$ cat src/rtl/quad_enc_pb_multi.sv
// quad_enc_pb_multi: N debounced quadrature channels with position counters,
// plus a debounced pushbutton classified into short/long events.
module quad_enc_pb_multi #(
    parameter int N_ENC      = 1,
    parameter int CNT_W      = 8,
    parameter int CNT_MAX    = 255,
    parameter int SAT_MODE   = 0,
    parameter int X4_MODE    = 0,
    parameter int DEB_LEN    = 16,
    parameter int LONG_TICKS = 5000
) (
    input  logic                   clk,
    input  logic                   rst,
    input  logic [N_ENC-1:0]       enc_a,
    input  logic [N_ENC-1:0]       enc_b,
    input  logic                   pb_n,
    input  logic [N_ENC-1:0]       cnt_clr,
    output logic [N_ENC*CNT_W-1:0] cnt_o,
    output logic [N_ENC-1:0]       step_cw,
    output logic [N_ENC-1:0]       step_ccw,
    output logic [N_ENC-1:0]       enc_err,
    output logic                   pb_evt_valid,
    output logic [1:0]             pb_evt_type,
    input  logic                   pb_evt_ready,
    output logic                   pb_evt_drop
);

    localparam int NS = 2 * N_ENC + 1;
    localparam int DW = $clog2(DEB_LEN + 1);
    localparam int HW = $clog2(LONG_TICKS + 1);
    localparam logic [CNT_W-1:0] MAXV = CNT_W'(CNT_MAX);

    typedef enum logic [1:0] {PB_IDLE, PB_PRESSED, PB_HELD} pb_state_t;

    logic [NS-1:0] raw, init_lvl, sync1, sync2, deb;
    logic          deb_lvl [NS];
    logic [DW-1:0] deb_cnt [NS];

    logic [CNT_W-1:0] cnt [N_ENC];
    logic [1:0]       prv [N_ENC];
    logic             cw_q [N_ENC];
    logic             ccw_q [N_ENC];
    logic             err_q [N_ENC];

    pb_state_t     state, state_nxt;
    logic [HW-1:0] hold, hold_nxt;
    logic          pressed, emit;
    logic [1:0]    emit_type;

    assign raw      = {pb_n, enc_b, enc_a};
    assign init_lvl = {1'b1, {(2 * N_ENC){1'b0}}};
    assign pressed  = ~deb[NS-1];

    // two-flop synchroniser on every raw input
    always_ff @(posedge clk) begin
        if (rst) begin
            sync1 <= init_lvl;
            sync2 <= init_lvl;
        end else begin
            sync1 <= raw;
            sync2 <= sync1;
        end
    end

    for (genvar s = 0; s < NS; s++) begin : g_deb
        // accept a new level only after DEB_LEN consecutive differing cycles
        always_ff @(posedge clk) begin
            if (rst) begin
                deb_lvl[s] <= init_lvl[s];
                deb_cnt[s] <= '0;
            end else if (sync2[s] == deb_lvl[s]) begin
                deb_cnt[s] <= '0;
            end else if (deb_cnt[s] == DW'(DEB_LEN - 1)) begin
                deb_lvl[s] <= sync2[s];
                deb_cnt[s] <= '0;
            end else begin
                deb_cnt[s] <= deb_cnt[s] + 1'b1;
            end
        end
    end

    // pack per-signal debounced levels into a vector
    always_comb begin
        for (int s = 0; s < NS; s++) begin
            deb[s] = deb_lvl[s];
        end
    end

    for (genvar i = 0; i < N_ENC; i++) begin : g_ch
        logic [1:0] cur;
        logic       cw, ccw, bad;

        assign cur = {deb[i], deb[N_ENC+i]};

        // classify the prev/current debounced {A,B} pair
        always_comb begin
            cw  = 1'b0;
            ccw = 1'b0;
            bad = ((cur ^ prv[i]) == 2'b11);
            if (X4_MODE != 0) begin
                case ({prv[i], cur})
                    4'b00_10, 4'b10_11, 4'b11_01, 4'b01_00: cw  = 1'b1;
                    4'b00_01, 4'b01_11, 4'b11_10, 4'b10_00: ccw = 1'b1;
                    default: ;
                endcase
            end else begin
                cw  = (prv[i] == 2'b01) && (cur == 2'b00);
                ccw = (prv[i] == 2'b10) && (cur == 2'b00);
            end
        end

        // track state, count steps; clear beats a step, pulses still fire
        always_ff @(posedge clk) begin
            if (rst) begin
                prv[i]   <= 2'b00;
                cnt[i]   <= '0;
                cw_q[i]  <= 1'b0;
                ccw_q[i] <= 1'b0;
                err_q[i] <= 1'b0;
            end else begin
                prv[i]   <= cur;
                cw_q[i]  <= cw;
                ccw_q[i] <= ccw;
                err_q[i] <= bad;
                if (cnt_clr[i]) begin
                    cnt[i] <= '0;
                end else if (cw) begin
                    if (cnt[i] == MAXV) cnt[i] <= (SAT_MODE != 0) ? MAXV : '0;
                    else                cnt[i] <= cnt[i] + 1'b1;
                end else if (ccw) begin
                    if (cnt[i] == '0) cnt[i] <= (SAT_MODE != 0) ? '0 : MAXV;
                    else              cnt[i] <= cnt[i] - 1'b1;
                end
            end
        end
    end

    // flatten channel state onto the output ports
    always_comb begin
        cnt_o    = '0;
        step_cw  = '0;
        step_ccw = '0;
        enc_err  = '0;
        for (int i = 0; i < N_ENC; i++) begin
            cnt_o[i*CNT_W +: CNT_W] = cnt[i];
            step_cw[i]  = cw_q[i];
            step_ccw[i] = ccw_q[i];
            enc_err[i]  = err_q[i];
        end
    end

    // pushbutton FSM state and hold counter
    always_ff @(posedge clk) begin
        if (rst) begin
            state <= PB_IDLE;
            hold  <= '0;
        end else begin
            state <= state_nxt;
            hold  <= hold_nxt;
        end
    end

    // press classification: long fires at threshold, short on early release
    always_comb begin
        state_nxt = state;
        hold_nxt  = hold;
        emit      = 1'b0;
        emit_type = 2'b00;
        case (state)
            PB_IDLE: begin
                if (pressed) begin
                    state_nxt = PB_PRESSED;
                    hold_nxt  = '0;
                end
            end
            PB_PRESSED: begin
                if (!pressed) begin
                    emit      = 1'b1;
                    emit_type = 2'b01;
                    state_nxt = PB_IDLE;
                end else if (hold == HW'(LONG_TICKS - 1)) begin
                    emit      = 1'b1;
                    emit_type = 2'b10;
                    state_nxt = PB_HELD;
                end else begin
                    hold_nxt = hold + 1'b1;
                end
            end
            PB_HELD: begin
                if (!pressed) state_nxt = PB_IDLE;
            end
            default: state_nxt = PB_IDLE;
        endcase
    end

    // one-deep event register; a new event while blocked is dropped
    always_ff @(posedge clk) begin
        if (rst) begin
            pb_evt_valid <= 1'b0;
            pb_evt_type  <= 2'b00;
            pb_evt_drop  <= 1'b0;
        end else begin
            pb_evt_drop <= 1'b0;
            if (emit) begin
                if (!pb_evt_valid || pb_evt_ready) begin
                    pb_evt_valid <= 1'b1;
                    pb_evt_type  <= emit_type;
                end else begin
                    pb_evt_drop <= 1'b1;
                end
            end else if (pb_evt_valid && pb_evt_ready) begin
                pb_evt_valid <= 1'b0;
            end
        end
    end

endmodule
$ cat config.mk
export PLATFORM = ihp-sg13g2
export DESIGN_NAME = quad_enc_pb_multi
export DESIGN_NICKNAME = d
export VERILOG_FILES = /design/src/rtl/quad_enc_pb_multi.sv
export SDC_FILE = /design/constraint.sdc
export NUM_CORES = 1
export LEC_CHECK = 0
export ABC_AREA = 1
export BUFFER_PORTS_ARGS = -buffer_cell sg13g2_buf_2
export CAP_MARGIN = 0
export CORE_MARGIN = 30
export CORE_UTILIZATION = 39
export CTS_CLUSTER_DIAMETER = 120
export DETAILED_ROUTE_END_ITERATION = 6
export PLACE_DENSITY = 0.67
export SLEW_MARGIN = 30
export SYNTH_ARGS = -nofsm -noshare
export SYNTH_HDL_FRONTEND = slang
export SYNTH_SLANG_ARGS = --single-unit
$ cat constraint.sdc
create_clock -name clk -period 1 [get_ports clk]
set_input_delay 0 -clock clk [delete_from_list [all_inputs] [get_ports clk]]
set_output_delay 0 -clock clk [all_outputs]
set_load 0.05 [all_outputs]
Word level (Yosys, flattened, before mapping)
Memories as Yosys holds them, arrays and structs flattened.
Cells that the tools add are included.

cells by class
  equal/unequal tests = 19
  bitwise operators = 14
  $add $sub $neg = 6
  reductions and logical operators = 24
  mux-type cells = 110

operator list
  kind                     number
  $mux W1                  83
  $mux W5                  9
  $mux W8                  5
  $reduce_or A8 Y1         5
  $mux W13                 3
  $pmux W13 S2             1
  $mux W2                  8
  $add A5 B1 Y5 const B    3
  $eq A5 B4 Y1 const B     3
  $add A13 B1 Y13 const B  1
  $eq A13 B13 Y1 const B   1
  $or A1 B1 Y1             12
  $add A8 B1 Y8 const B    1
  $eq A8 B8 Y1 const B     1
  $logic_not A8 Y1         1
  $ne A2 B2 Y1 const B     4
  $sub A8 B1 Y8 const B    1
  $eq A2 B2 Y1 const B     3
  $pmux W2 S3              1
  $eq A2 B1 Y1 const B     2
  $logic_not A2 Y1         2
  $reduce_and A2 Y1        2
  $reduce_and A4 Y1        1
  $reduce_bool A2 Y1       2
  11 further kinds         18

storage, ports and cells
  input bits = 7
  flip-flop bits (word level) = 25
  output and inout bits = 15
  word-level logic and storage cells = 187
  RAM bits = 31
  memories = 7

memory list
  name             words  width  read ports  clocked after memory_dff  wr ports  RTL line  text
  deb_cnt          3      5      3           0                         3         37        logic [DW-1:0] deb_cnt [NS];
  cnt              1      8      1           0                         1         39        logic [CNT_W-1:0] cnt [N_ENC];
  deb_lvl          3      1      3           0                         3         36        logic deb_lvl [NS];
  prv              1      2      1           0                         1         40        logic [1:0] prv [N_ENC];
  ccw_q            1      1      1           0                         1         42        logic ccw_q [N_ENC];
  cw_q             1      1      1           0                         1         41        logic cw_q [N_ENC];
  1 more memories  --     --     --          --                        --        --

Depth between registers and ports, before layout
Gate-level depths: netlist of run 1.
An unclocked memory read counts as a cell.

  depth in word-level cells = 12
  mapped depth = 11
  mapped depth without buffers = 11

Least setup slack after synthesis of run 1
No wires, ideal clock.

  kind = register -> register
  from = memory cnt[0][0]
  to = memory cnt[0][0]
  clock period less this slack = 1.267 ns
  library setup time = 0.132 ns
  setup slack = -0.267 ns
  arrival = 1.134 ns
  stages on the path, launching flop included = 8
  path buffers = 0
  required time = 0.868 ns
  cell sequence = dfrbpq_1 -> nand3_1 -> nor2_1 -> nand4_1 -> nor2_1 -> nor2b_1 -> nor2_1 -> o21ai_1

on the way
  word-level cells in the longest chain between the ends = 12
  elaborated cells between the ends (all ways) = 39
  those cells by class = add/sub (2); eq/ne (1); mux (30); reduce/logical (5); memory (1)

ends and longest elaborated chain
  what                                                               RTL line  text
  start: declaration                                                 39
  $mem_v2 Z1 W8 *                                                    --
  $eq A8 B8 Y1                                                       128       if (cnt[i] == MAXV) cnt[i] <= (SAT_MODE != 0) ? MAXV : '0;
  $mux W1                                                            128
  $mux W1                                                            127       end else if (cw) begin
  $mux W1                                                            125       if (cnt_clr[i]) begin
  $mux W1                                                            114       if (rst) begin
  $mux W1                                                            128
  $reduce_or A8 Y1 (no line)                                         --
  $mux W8 (no line) / $mux W1 (equally long branches) (4 in series)  --

Mark *: on every way between the ends. The rest lies on a longest branch, timed or not.

Worst setup path after layout of run 1
  from = register hold[2]
  to = register hold[7]

on the way
  word-level cells in the longest chain between the ends = 4
  elaborated cells between the ends (all ways) = 7
  those cells by class = add/sub (1); eq/ne (2); mux (3); reduce/logical (1)

ends and longest elaborated chain
  what                      RTL line  text
  start: declaration        46        logic [HW-1:0] hold, hold_nxt;
  start signal: assignment  159       hold <= hold_nxt;
  $add A13 B1 Y13           186       hold_nxt = hold + 1'b1;
  $mux W13                  181       end else if (hold == HW'(LONG_TICKS - 1)) begin
  $mux W13                  177       if (!pressed) begin
  $pmux W13 S2              169       case (state)

Parallel ways exist; a longest one is shown, timed or not. The select of a mux whose other input is x is not followed.
A chain may end at the register's enable or synchronous reset.

==> metrics.md, run 1 <==
| Metric | Value |
|---|---|
| Initial Util | 40.3% |
| Wirelength per Cell | 17.5 um |
| Vias in the first global route | 2371 |
| Largest net degree at the start of global routing | 9 |
| RSZ-0062 raised after global routing | yes |
| I/O Buffers | 21 |
| Grt total ovfl | 0 |
| TritonCTS clock tree | built |
| Final Skew | 0.00344 ns |
| Die X | about 170 um |
| Clock transition at path regs | 0.05 ns |
| Boundary pin count | 22 |
| GRT Total Usage | 4.01% |
| Vias | 2465 |
| Seq cells post-synth | 56 |
| Fin cells | 497 |
| Reg-to-reg endpoint | hold[7] |
| Worst min path class | in -> reg |
| DPL Wire Length | approximately 6500 um |
| Crit start category | register |
| Pins over their fanout limit | 0 |
| CTS Buffer Depth | 2 |
| Initial antenna violation count | 0 |
| Worst path bufs/invs | 3 |
| Setup crit end kind | register |
| CP top delay family | simple AND/OR/NAND/NOR gates |
| Setup violations, final | 22 |
| Multi-input logic area | 2130 um^2 |
| CP max FO | 7 |
| Root Driver | buf_4 |
| First-pass DRT Iterations | 4 |
| # Taps | 0 |
| Achievable Freq | 919 MHz |
| Rows | 29 |
| Max-cap viol count | 0 |
| Worst reg2reg path depth | 10 |
| Die H | 173 um |
| Slew @ Worst Pin | 0.207 ns |
| Layout fillers | 726 |
| Crit path required time | ~1.1 ns |
| Die area | between 20000 and 30000 um^2 |
| Sequential fraction of the synthesis area | between 50% and 60% |
| CP max stage cell | dfrbpq_1 |
| Endpoints failing hold | 0 |
| Ys flop type | dfrbpq_1 |
| Hold path startpoint | rst |
| Sinks on the clock net | 56 |
| Core area | 12300 um^2 |
| Synth top area share | 55.3% |
| Post-route ant nets | 0 |
| Pwr Total | roughly 4.2 mW |
| Failing checks | setup timing |
| Crit-path cells | nand3_1 > buf_4 > nor2_2 > nand2_2 > nand2_2 > nand2_2 > inv_4 > buf_8 > a22oi_1 > nor3_1 |
| P&R area growth vs syn | 34.3% |
| Worst r2r src | hold[2] |
| H-tree depth | 3 |
| Post-Route WL | 8690 um |
| # diodes | 0 |
| Min-Delay Endpoint | hold[7] |
| Worst endpoint data arrival time | 1.19 ns |
| Avg Inst Size Synth | 14.9 um^2 |
| Synth cell types | 26 |
| Synth area leader | dfrbpq_1 |
| Worst stage delay on the critical path | between 0.15 and 0.2 ns |
| Synth warn | 1 |
| Reg-to-reg slack, setup | -0.09 ns |
| First-pass GRT wire length | 13700 um |
| Final RePlAce weighted congestion | 0.483 |
| Top cells by count, synth | dfrbpq_1, nand2_1, nor2_1 |
| Inst Count DP | roughly 460 |
| Layout cell share with drive strength beyond 1 | 23.3% |
| VDD IR max | 6.00 mV |
| Final period utilization | 109% |
| WS Path Type | reg -> reg |
| Top area cells in the synthesized netlist | dfrbpq_1, nand2_1, nor2_1, inv_1, nor3_1 |
| Storage cell area | ~2800 um^2 |
| Initial DRC count | 100 |
| Clock latency on the worst-skew pair | 0.23 ns |
| Worst slew margin | between 90% and 100% |
| Most frequent cell after synthesis | dfrbpq_1 |
| Top cell by count, worst path | nand2_2 |
| Leakage power | around 380 nW |
| WHS Path Cells | 3 |
| Mapped Cells | 332 |
| Status | finished, violations left |
| Max-slew violations | 0 |
| Power density cells | between 600 and 700 nW/um^2 |
| Final WS setup | -0.0877 ns |
| Area of the mapped netlist | 4960 um^2 |
| Min Clock Period, post-route | around 1.1 ns |
| TritonCTS buffer count | 9 |
| Vias per inst | roughly 5.0 |
| Final #Nets | 499 |
| Residual DRC | 0 |
==> metal layers <==
| metal | GRT usage (%) | routed length, um |
|---|---|---|
| Metal2 | 10.9 | 5080 |
| Metal4 | 0 | 269 |
| Metal5 | 0 | 0 |
| Metal3 | 5.72 | 3340 |
==> how the worst max path moves through the flow <==
stage | start | endpoint | cells past startpoint
final | hold[2] | hold[7] | 10
after global routing | deb_lvl[1] | cnt[0][6] | 8
after CTS | hold[0] | hold[5] | 8
after detailed placement | hold[2] | hold[10] | 6
after global placement | hold[3] | hold[1] | 10
after floorplan | hold[0] | hold[12] | 8
==> cell type report <==
class                      count  share of cell area, %
tie                           56                   6.11
clock buffer                  16                   2.73
inverter                      48                   4.25
multi-input combinational    223                   31.9
sequential                    56                   41.6
timing repair buffer          98                   13.4
==> power by group <==
group,switching (mW),internal [mW]
clock network,0.481,0.411
logic,0.144,0.0908
registers,0.0117,3.04
==> registers in the layout, summed over array words and instances (netlist names), 2 cells and up <==
name         cells
state            2
deb_lvl          3
hold            13
pb_evt_type      2
sync2            3
prv              2
deb_cnt         15
cnt              8
sync1            3
==> through the flow <==
stage | hold WS [ns] | worst slack, ns | util (%) | area [um^2] | TNS (ns)
6_report | 0.0276 | -0.0877 | 54.1 | 6660 | -1.03
5_1_grt | 0.0162 | -0.167 | 54.1 | 6660 | -2.86
4_1_cts | 0.00866 | -0.0630 | 51.5 | 6340 | -0.597
3_5_place_dp | 0.162 | -0.0841 | 48.8 | 6010 | -1.03
3_3_place_gp | 0.155 | -0.0516 | 48.8 | 6010 | -0.590
2_1_floorplan | 0.0901 | -0.100 | - | 5380 | -0.884
==> logic make-up (layout without fill, tap and decap cells) <==
kind of cell	count (synthesis)	after routing	share of synthesized area [%]
compound gates	41	41	7.94
xor+xnor	3	3	0.879
buf+inv	52	162	5.93
flops	56	56	55.3
other cells	1	56	0.146
simple gates	179	179	29.8
==> cells in the final DEF, fill, tap and decap left out, types with 6 or more instances in the layout <==
master	netlist	routed
buf_2	1	27
nand2_1	51	36
tiehi	1	56
nor3_2	0	9
inv_1	47	40
nand2_2	1	16
nor3_1	24	15
nor2_1	51	35
dfrbpq_1	56	42
dfrbpq_2	0	14
buf_1	3	67
o21ai_1	16	16
nor2_2	2	18
a21oi_1	17	13
nor2b_1	13	12
nand3_1	19	19
buf_4	0	12
inv_2	1	6
==> timing repair <==
action,in CTS,in global routing
pin swaps,6,18
endpoints found under the setup margin,23,35
hold buffers,3,0
endpoints found under the hold margin,3,0
setup buffers,7,9
resized for setup,11,60
==> worst min-delay path, cell delays in order <==
cell    delay, ns
buf_2        0.07
buf_2        0.11
nor3_1       0.05
No activity file was read; power rests on OpenSTA's default activity.
==> inputs of run 2 (changes only) <==
- ABC_AREA: 1 -> unset
==> run 2 against run 1 <==
The run still ends with setup timing unresolved. Sequential power about the same. Setup slack worse by 0.042 ns. Fmax is 3.7% lower. Flip-flop and latch count is the same. Clock power increased by 1%. Register-to-register slack got worse by 0.04 ns. Clock skew up 0.0054 ns. Critical endpoint is now pb_evt_type[1]. Largest cell class unchanged. Largest power group unchanged.
==> metrics.md, run 2 <==
| Metric | Value |
|---|---|
| Die H | 174 um (was 173 um) |
| H-tree depth | 3 (unchanged) |
| Final period utilization | 113% (was 109%) |
| Failing checks | setup timing (unchanged) |
| Vias per inst | 5.30 (was 4.96) |
| Pins over their fanout limit | 0 (unchanged) |
| Mux contribution to synthesized area | 0.357% (was 0%) |
| Endpoints failing hold | 0 (unchanged) |
| Worst min path class | in -> reg (unchanged) |
| # Taps | 0 (unchanged) |
| Largest register FFs | 15 (unchanged) |
| Die area | 30400 um^2 (was 29800 um^2) |
| Ys flop type | dfrbpq_1 (unchanged) |
| Largest reg by FF count | deb_cnt (unchanged) |
| Power density cells | 618 nW/um^2 (was 628 nW/um^2) |
| Worst path bufs/invs | 2 (was 3) |
| Layout fillers | 760 (was 726) |
| Status | finished, violations left (unchanged) |
| CP max stage cell | dfrbpq_1 (unchanged) |
| Synth warn | 1 (unchanged) |
| Sequential fraction of the synthesis area | 53.9% (was 55.3%) |
| Fin Hold WS | 0.0698 ns (was 0.0276 ns) |
| CP top delay family | simple AND/OR/NAND/NOR gates (unchanged) |
| Mapped Cells | 299 (was 332) |
| Max-cap viol count | 0 (unchanged) |
| CTS Buffer Depth | 2 (unchanged) |
| Initial antenna violation count | 0 (unchanged) |
| Wirelength per Cell | 19.2 um (was 17.5 um) |
| Synth area leader | dfrbpq_1 (unchanged) |
| Final WS setup | -0.130 ns (was -0.0877 ns) |
| TritonCTS buffer count | 9 (unchanged) |
| Post-route ant nets | 0 (unchanged) |
| Avg Inst Size Synth | 17.0 um^2 (was 14.9 um^2) |
| Sinks on the clock net | 56 (unchanged) |
| Core area | 12900 um^2 (was 12300 um^2) |
| P&R area growth vs syn | 29.9% (was 34.3%) |
| DPL Wire Length | 6510 um (was 6540 um) |
| First-pass DRT Iterations | 4 (unchanged) |
| Commonest non-fill, non-tap cell in the layout | buf_1 (unchanged) |
| GRT Total Usage | 3.89% (was 4.01%) |
| Simple logic cell fraction of the synthesized area | 28.2% (was 29.8%) |
| Die X | 174 um (was 173 um) |
| Final RePlAce weighted congestion | 0.484 (was 0.483) |
| TritonCTS clock tree | built (unchanged) |
| Synth top area share | 53.9% (was 55.3%) |
| Post-Route WL | 8840 um (was 8690 um) |
| Rows | 30 (was 29) |
| Sum Neg Setup Slack | -1.12 ns (was -1.03 ns) |
| Reg-to-reg slack, setup | -0.13 ns (was -0.09 ns) |
| Achievable Freq | 885 MHz (was 919 MHz) |
| Largest family of logic cells by synthesized area | simple AND/OR/NAND/NOR gates (unchanged) |
| Synth cell types | 34 (was 26) |
| Worst stage delay on the critical path | 0.20 ns (was 0.19 ns) |
| Residual DRC | 0 (unchanged) |
| Max-slew violations | 0 (unchanged) |
| Setup crit end | pb_evt_type[1] (was hold[7]) |
| I/O Buffers | 21 (unchanged) |
| CP startpoint | hold[12] (was hold[2]) |
| Worst endpoint data arrival time | 1.26 ns (was 1.19 ns) |
| Final Skew | 0.00884 ns (was 0.00344 ns) |
| RSZ-0062 raised after global routing | yes (unchanged) |
| Compound-Gate Fraction of Synth Area | 9.41% (was 7.94%) |
| Root Driver | buf_4 (unchanged) |
| Setup crit end kind | register (unchanged) |
| Boundary pin count | 22 (unchanged) |
| Seq cells post-synth | 56 (unchanged) |
| # diodes | 0 (unchanged) |
| Worst reg2reg path depth | 7 (was 10) |
| CP max FO | 3 (was 7) |
| Crit-path cells | nor2b_2 > buf_1 > nand3_1 > buf_2 > nor4_2 > a21o_1 > and3_1 (was nand3_1 > buf_4 > nor2_2 > nand2_2 > nand2_2 > nand2_2 > inv_4 > buf_8 > a22oi_1 > nor3_1) |
| Reg-to-reg endpoint | pb_evt_type[1] (was hold[7]) |
| Worst slew margin | 89.8% (was 91.8%) |
| Initial Util | 39.4% (was 40.3%) |
| Cell count along the critical path | 7 (was 10) |
| VDD IR max | 3.62 mV (was 6.00 mV) |
| Crit start category | register (unchanged) |
| Post-synthesis xor/xnor area fraction | 5.42% (was 0.879%) |
| WS Path Type | reg -> reg (unchanged) |
| Initial DRC count | 94 (was 100) |
| Setup violations, final | 16 (was 22) |
| Worst r2r src | hold[12] (was hold[2]) |
| Final #Nets | 462 (was 499) |
| Largest regs | deb_cnt (15), hold (13), cnt (8) (unchanged) |
| Crit path required time | 1.13 ns (was 1.10 ns) |
| Vias | 2436 (was 2465) |
| Leakage power | 419 nW (was 377 nW) |
| Layout cell share with drive strength beyond 1 | 19.3% (was 23.3%) |
| Inst Count DP | 419 (was 463) |
| Largest net degree at the start of global routing | 9 (unchanged) |
| Vias in the first global route | 2313 (was 2371) |
| Grt total ovfl | 0 (unchanged) |
| Slew @ Worst Pin | 0.256 ns (was 0.207 ns) |
| Min Clock Period, post-route | 1.13 ns (was 1.09 ns) |
| First-pass GRT wire length | 13900 um (was 13700 um) |
| Top cells by count, synth | dfrbpq_1, nor2_1, o21ai_1 (was dfrbpq_1, nand2_1, nor2_1) |
| Top area cells in the synthesized netlist | dfrbpq_1, nor2_1, o21ai_1, xor2_1, nand3_1 (was dfrbpq_1, nand2_1, nor2_1, inv_1, nor3_1) |
| Most frequent cells in the layout | buf_1, tiehi, dfrbpq_1 (unchanged) |
| Fin cells | 460 (was 497) |
| Clock transition at path regs | 0.05 ns (about the same) |
| Clock latency on the worst-skew pair | 0.25 ns (was 0.23 ns) |
| Most frequent cell after synthesis | dfrbpq_1 (unchanged) |
| Area of the mapped netlist | 5090 um^2 (was 4960 um^2) |
| Pwr Total | 4.09 mW (was 4.18 mW) |
-- run 2: through the flow --
| stage | util, % | instance area (um^2) | setup slack, ns |
|---|---|---|---|
| floorplan | - | 5520 | -0.0460 |
| global placement | 46.8 | 6030 | -0.0635 |
| detailed placement | 46.8 | 6030 | -0.0810 |
| CTS | 49.4 | 6370 | -0.0628 |
| global route | 51.2 | 6610 | -0.179 |
| finish | 51.2 | 6610 | -0.130 |
-- run 2: cell families (layout without fill, tap and decap cells) --
logic type,count (synthesis),after routing
muxes,1,1
buffers and inverters,18,124
AOI/OAI and AO/OA,49,49
xor gates and xnor gates,19,19
and+or+nand+nor,155,155
other,1,56
DFF,56,56
-- run 2: how the worst min path moves through the flow --
stage	from	endpoint	slack (ns)	cells past startpoint
final	rst	pb_evt_type[0]	0.07	3
after detailed placement	enc_b	sync1[1]	0.15	2
after global placement	enc_a	sync1[0]	0.15	2
after CTS	rst	state[0]	0.05	3
after floorplan	enc_a	sync1[0]	0.09	1
after global routing	rst	pb_evt_type[0]	0.07	3
-- run 2: timing repair --
item	in CTS	in global routing
setup endpoints to repair	15	24
hold buffers	5	0
hold endpoints to repair	5	0
setup buffers	5	16
gates resized for setup	13	28
pin swaps	13	23
-- run 2: area by class of cell --
type | count | area [um^2] | share of cell area [%]
sequential | 56 | 2770 | 42.0
multi-input combinational | 224 | 2300 | 34.8
timing repair buffer | 99 | 894 | 13.5
tie | 56 | 406 | 6.15
clock buffer | 16 | 181 | 2.75
inverter | 9 | 49.0 | 0.741
-- run 2: tightest hold or removal path: stages --
cell and delay, ns:
buf_2 0.09, buf_1 0.14, a21oi_2 0.05
-- run 2: report_power, final --
group	total (mW)	internal, mW	switching [mW]
clock network	0.903	0.411	0.492
registers	3.05	3.03	0.0154
logic	0.136	0.0505	0.0856
-- run 2: layer usage --
layer   wire [um]  track usage, %  vias up
Metal5          0               0        -
Metal4        262          0.0871        0
Metal3       3520            5.60       52
Metal2       5050            10.5     1041
Metal1          -               -     1343
==> inputs of run 3 (changes only) <==
- ABC_AREA: unset -> 1
- CORE_UTILIZATION: 39 -> 45
- PLACE_DENSITY: 0.67 -> 0.75
==> run 3 against run 2 <==
The run still ends with setup timing unresolved. Via count is 0.66% higher. Sequential power hardly changed. Fmax is 5.8% higher. Global-route usage is 0.43 points higher. Clock-buffer cell count stayed put. Clock skew is 0.0060 ns lower. Critical path type unchanged. Largest cell class unchanged.
==> metrics.md, run 3 (same netlist as run 1, synthesis figures left out) <==
| Metric | Value |
|---|---|
| Wirelength per Cell | 17.2 um (was 19.2 um) |
| Sum Neg Setup Slack | -0.435 ns (was -1.12 ns) |
| # diodes | 0 (unchanged) |
| WHS Path Cells | 3 (unchanged) |
| Crit path required time | 1.12 ns (was 1.13 ns) |
| Max-cap viol count | 0 (unchanged) |
| Largest regs | deb_cnt (15), hold (13), cnt (8) (unchanged) |
| Boundary pin count | 22 (unchanged) |
| Power density cells | 629 nW/um^2 (was 618 nW/um^2) |
| Crit start category | register (unchanged) |
| Setup crit end kind | register (unchanged) |
| Worst slew margin | 91.3% (was 89.8%) |
| Hold path startpoint | pb_evt_ready (was rst) |
| Most frequent cells in the layout | buf_1, tiehi, dfrbpq_1 (unchanged) |
| TritonCTS clock tree | built (unchanged) |
| P&R area growth vs syn | 33.7% (was 29.9%) |
| Setup violations, final | 17 (was 16) |
| Metal3 usage | 6.57% (was 5.60%) |
| Worst reg2reg path depth | 9 (was 7) |
| Die X | 165 um (was 174 um) |
| First-pass DRT Iterations | 4 (unchanged) |
| Largest reg by FF count | deb_cnt (unchanged) |
| # Taps | 0 (unchanged) |
| Worst r2r src | hold[0] (was hold[12]) |
| Endpoints failing hold | 0 (unchanged) |
| WS Path Type | reg -> reg (unchanged) |
| CTS Buffer Depth | 2 (unchanged) |
| CP max FO | 4 (was 3) |
| Final period utilization | 107% (was 113%) |
| I/O Buffers | 21 (unchanged) |
| Largest register FFs | 15 (unchanged) |
| Initial DRC count | 60 (was 94) |
| Slew @ Worst Pin | 0.219 ns (was 0.256 ns) |
| Achievable Freq | 936 MHz (was 885 MHz) |
| TritonCTS buffer count | 9 (unchanged) |
| Largest net degree at the start of global routing | 9 (unchanged) |
| Pins over their fanout limit | 0 (unchanged) |
| Post-route ant nets | 0 (unchanged) |
| Leakage power | 278 nW (was 419 nW) |
| Initial antenna violation count | 0 (unchanged) |
| Residual DRC | 0 (unchanged) |
| Grt total ovfl | 0 (unchanged) |
| Final WS setup | -0.0680 ns (was -0.130 ns) |
| RSZ-0062 raised after global routing | yes (unchanged) |
| Reg-to-reg endpoint | hold[11] (was pb_evt_type[1]) |
| Gr busiest metal | Metal2 (unchanged) |
| Min Clock Period, post-route | 1.07 ns (was 1.13 ns) |
| VDD IR max | 4.69 mV (was 3.62 mV) |
| Inst Count DP | 464 (was 419) |
| Core area | 10700 um^2 (was 12900 um^2) |
| H-tree depth | 3 (unchanged) |
| Final RePlAce weighted congestion | 0.484 (about the same) |
| Die H | 165 um (was 174 um) |
| Min-Delay Endpoint | pb_evt_drop (was pb_evt_type[0]) |
| Rows | 27 (was 30) |
| Max-slew violations | 0 (unchanged) |
| Commonest non-fill, non-tap cell in the layout | buf_1 (unchanged) |
| Die area | 27200 um^2 (was 30400 um^2) |
| Layout cell share with drive strength beyond 1 | 22.8% (was 19.3%) |
| Final #Nets | 498 (was 462) |
| Clock transition at path regs | 0.05 ns (about the same) |
| Clock latency on the worst-skew pair | 0.23 ns (was 0.25 ns) |
| GRT Total Usage | 4.33% (was 3.89%) |
| Root Driver | buf_4 (unchanged) |
| Status | finished, violations left (unchanged) |
| Metal4 usage | 0% (was 0.0871%) |
| First-pass GRT wire length | 13600 um (was 13900 um) |
| Vias per inst | 4.94 (was 5.30) |
| Sinks on the clock net | 56 (unchanged) |
| Final Skew | 0.00286 ns (was 0.00884 ns) |
| GR Util Metal2 | 11.3% (was 10.5%) |
| Vias in the first global route | 2428 (was 2313) |
| Vias | 2452 (was 2436) |
| Reg-to-reg slack, setup | -0.07 ns (was -0.13 ns) |
| Fin cells | 496 (was 460) |
| Failing checks | setup timing (unchanged) |
| Worst endpoint data arrival time | 1.19 ns (was 1.26 ns) |
| Initial Util | 46.4% (was 39.4%) |
| DPL Wire Length | 6240 um (was 6510 um) |
| Post-Route WL | 8550 um (was 8840 um) |
| Worst min path class | in -> reg (unchanged) |
-- run 3: changes by cell type in the layout (fill, tap and decap cells not counted), moves of 9 or more --
cell,delta
nor2_2,+11
o21ai_1,-10
inv_1,+31
nand2_1,+17
nand2_2,+9
xor2_1,-14
nor3_1,+9
-- run 3: final cells by class --
cell class | count | area (um^2)
fillers | 587 | 4050
inverters | 48 | 283
multi-input cells | 223 | 2150
repair buffers | 97 | 846
tie cells | 56 | 406
flip-flops and latches | 56 | 2760
clock buffers | 16 | 181
-- run 3: metal layers --
layer | up-vias | wire length [um]
Metal5 | - | 5
Metal4 | 2 | 242
Metal3 | 48 | 3430
Metal2 | 1024 | 4870
Metal1 | 1378 | -
-- run 3: how the worst max path moves through the flow --
stage	slack, ns	cells past startpoint	from	endpoint
global placement	-0.03	7	hold[2]	hold[11]
finish	-0.07	9	hold[0]	hold[11]
floorplan	-0.10	8	hold[0]	hold[12]
global route	-0.15	9	hold[1]	hold[11]
CTS	-0.04	10	hold[0]	hold[12]
detailed placement	-0.11	9	hold[2]	hold[6]
-- run 3: metrics by stage --
stage               instance area (um^2)  total power, mW  setup slack (ns)  util [%]  hold slack (ns)
floorplan                           5380             3.23            -0.100         -           0.0901
global placement                    6000             3.30           -0.0255      56.2            0.154
detailed placement                  6000             3.30            -0.115      56.2            0.155
CTS                                 6420             4.19           -0.0383      60.2          0.00134
global route                        6630             4.31            -0.152      62.1           0.0297
finish                              6630             4.17           -0.0680      62.1           0.0424
-- run 3: what timing repair did --
item                                   in CTS  in global routing
resized for setup                          25                 44
hold buffers                                3                  0
cloned                                      0                  0
setup endpoints to repair                  23                 33
setup buffers                              10                  4
endpoints found under the hold margin       3                  0
pin swaps                                  10                 20
-- run 3: power breakdown --
part           switching [mW]  internal [mW]  total, mW
Sequential            0.00903           3.04       3.05
Combinational           0.146         0.0917      0.238
Clock                   0.473          0.411      0.883
-- run 3: worst max-delay path: stages, from the launching register on --
cell and delay (ns):
dfrbpq_2 0.20, nand3_1 0.09, buf_4 0.10, nor2_2 0.07, buf_2 0.09, nand3_1 0.11
nor3_2 0.11, nand3_1 0.09, nand2_1 0.05, a21oi_1 0.05
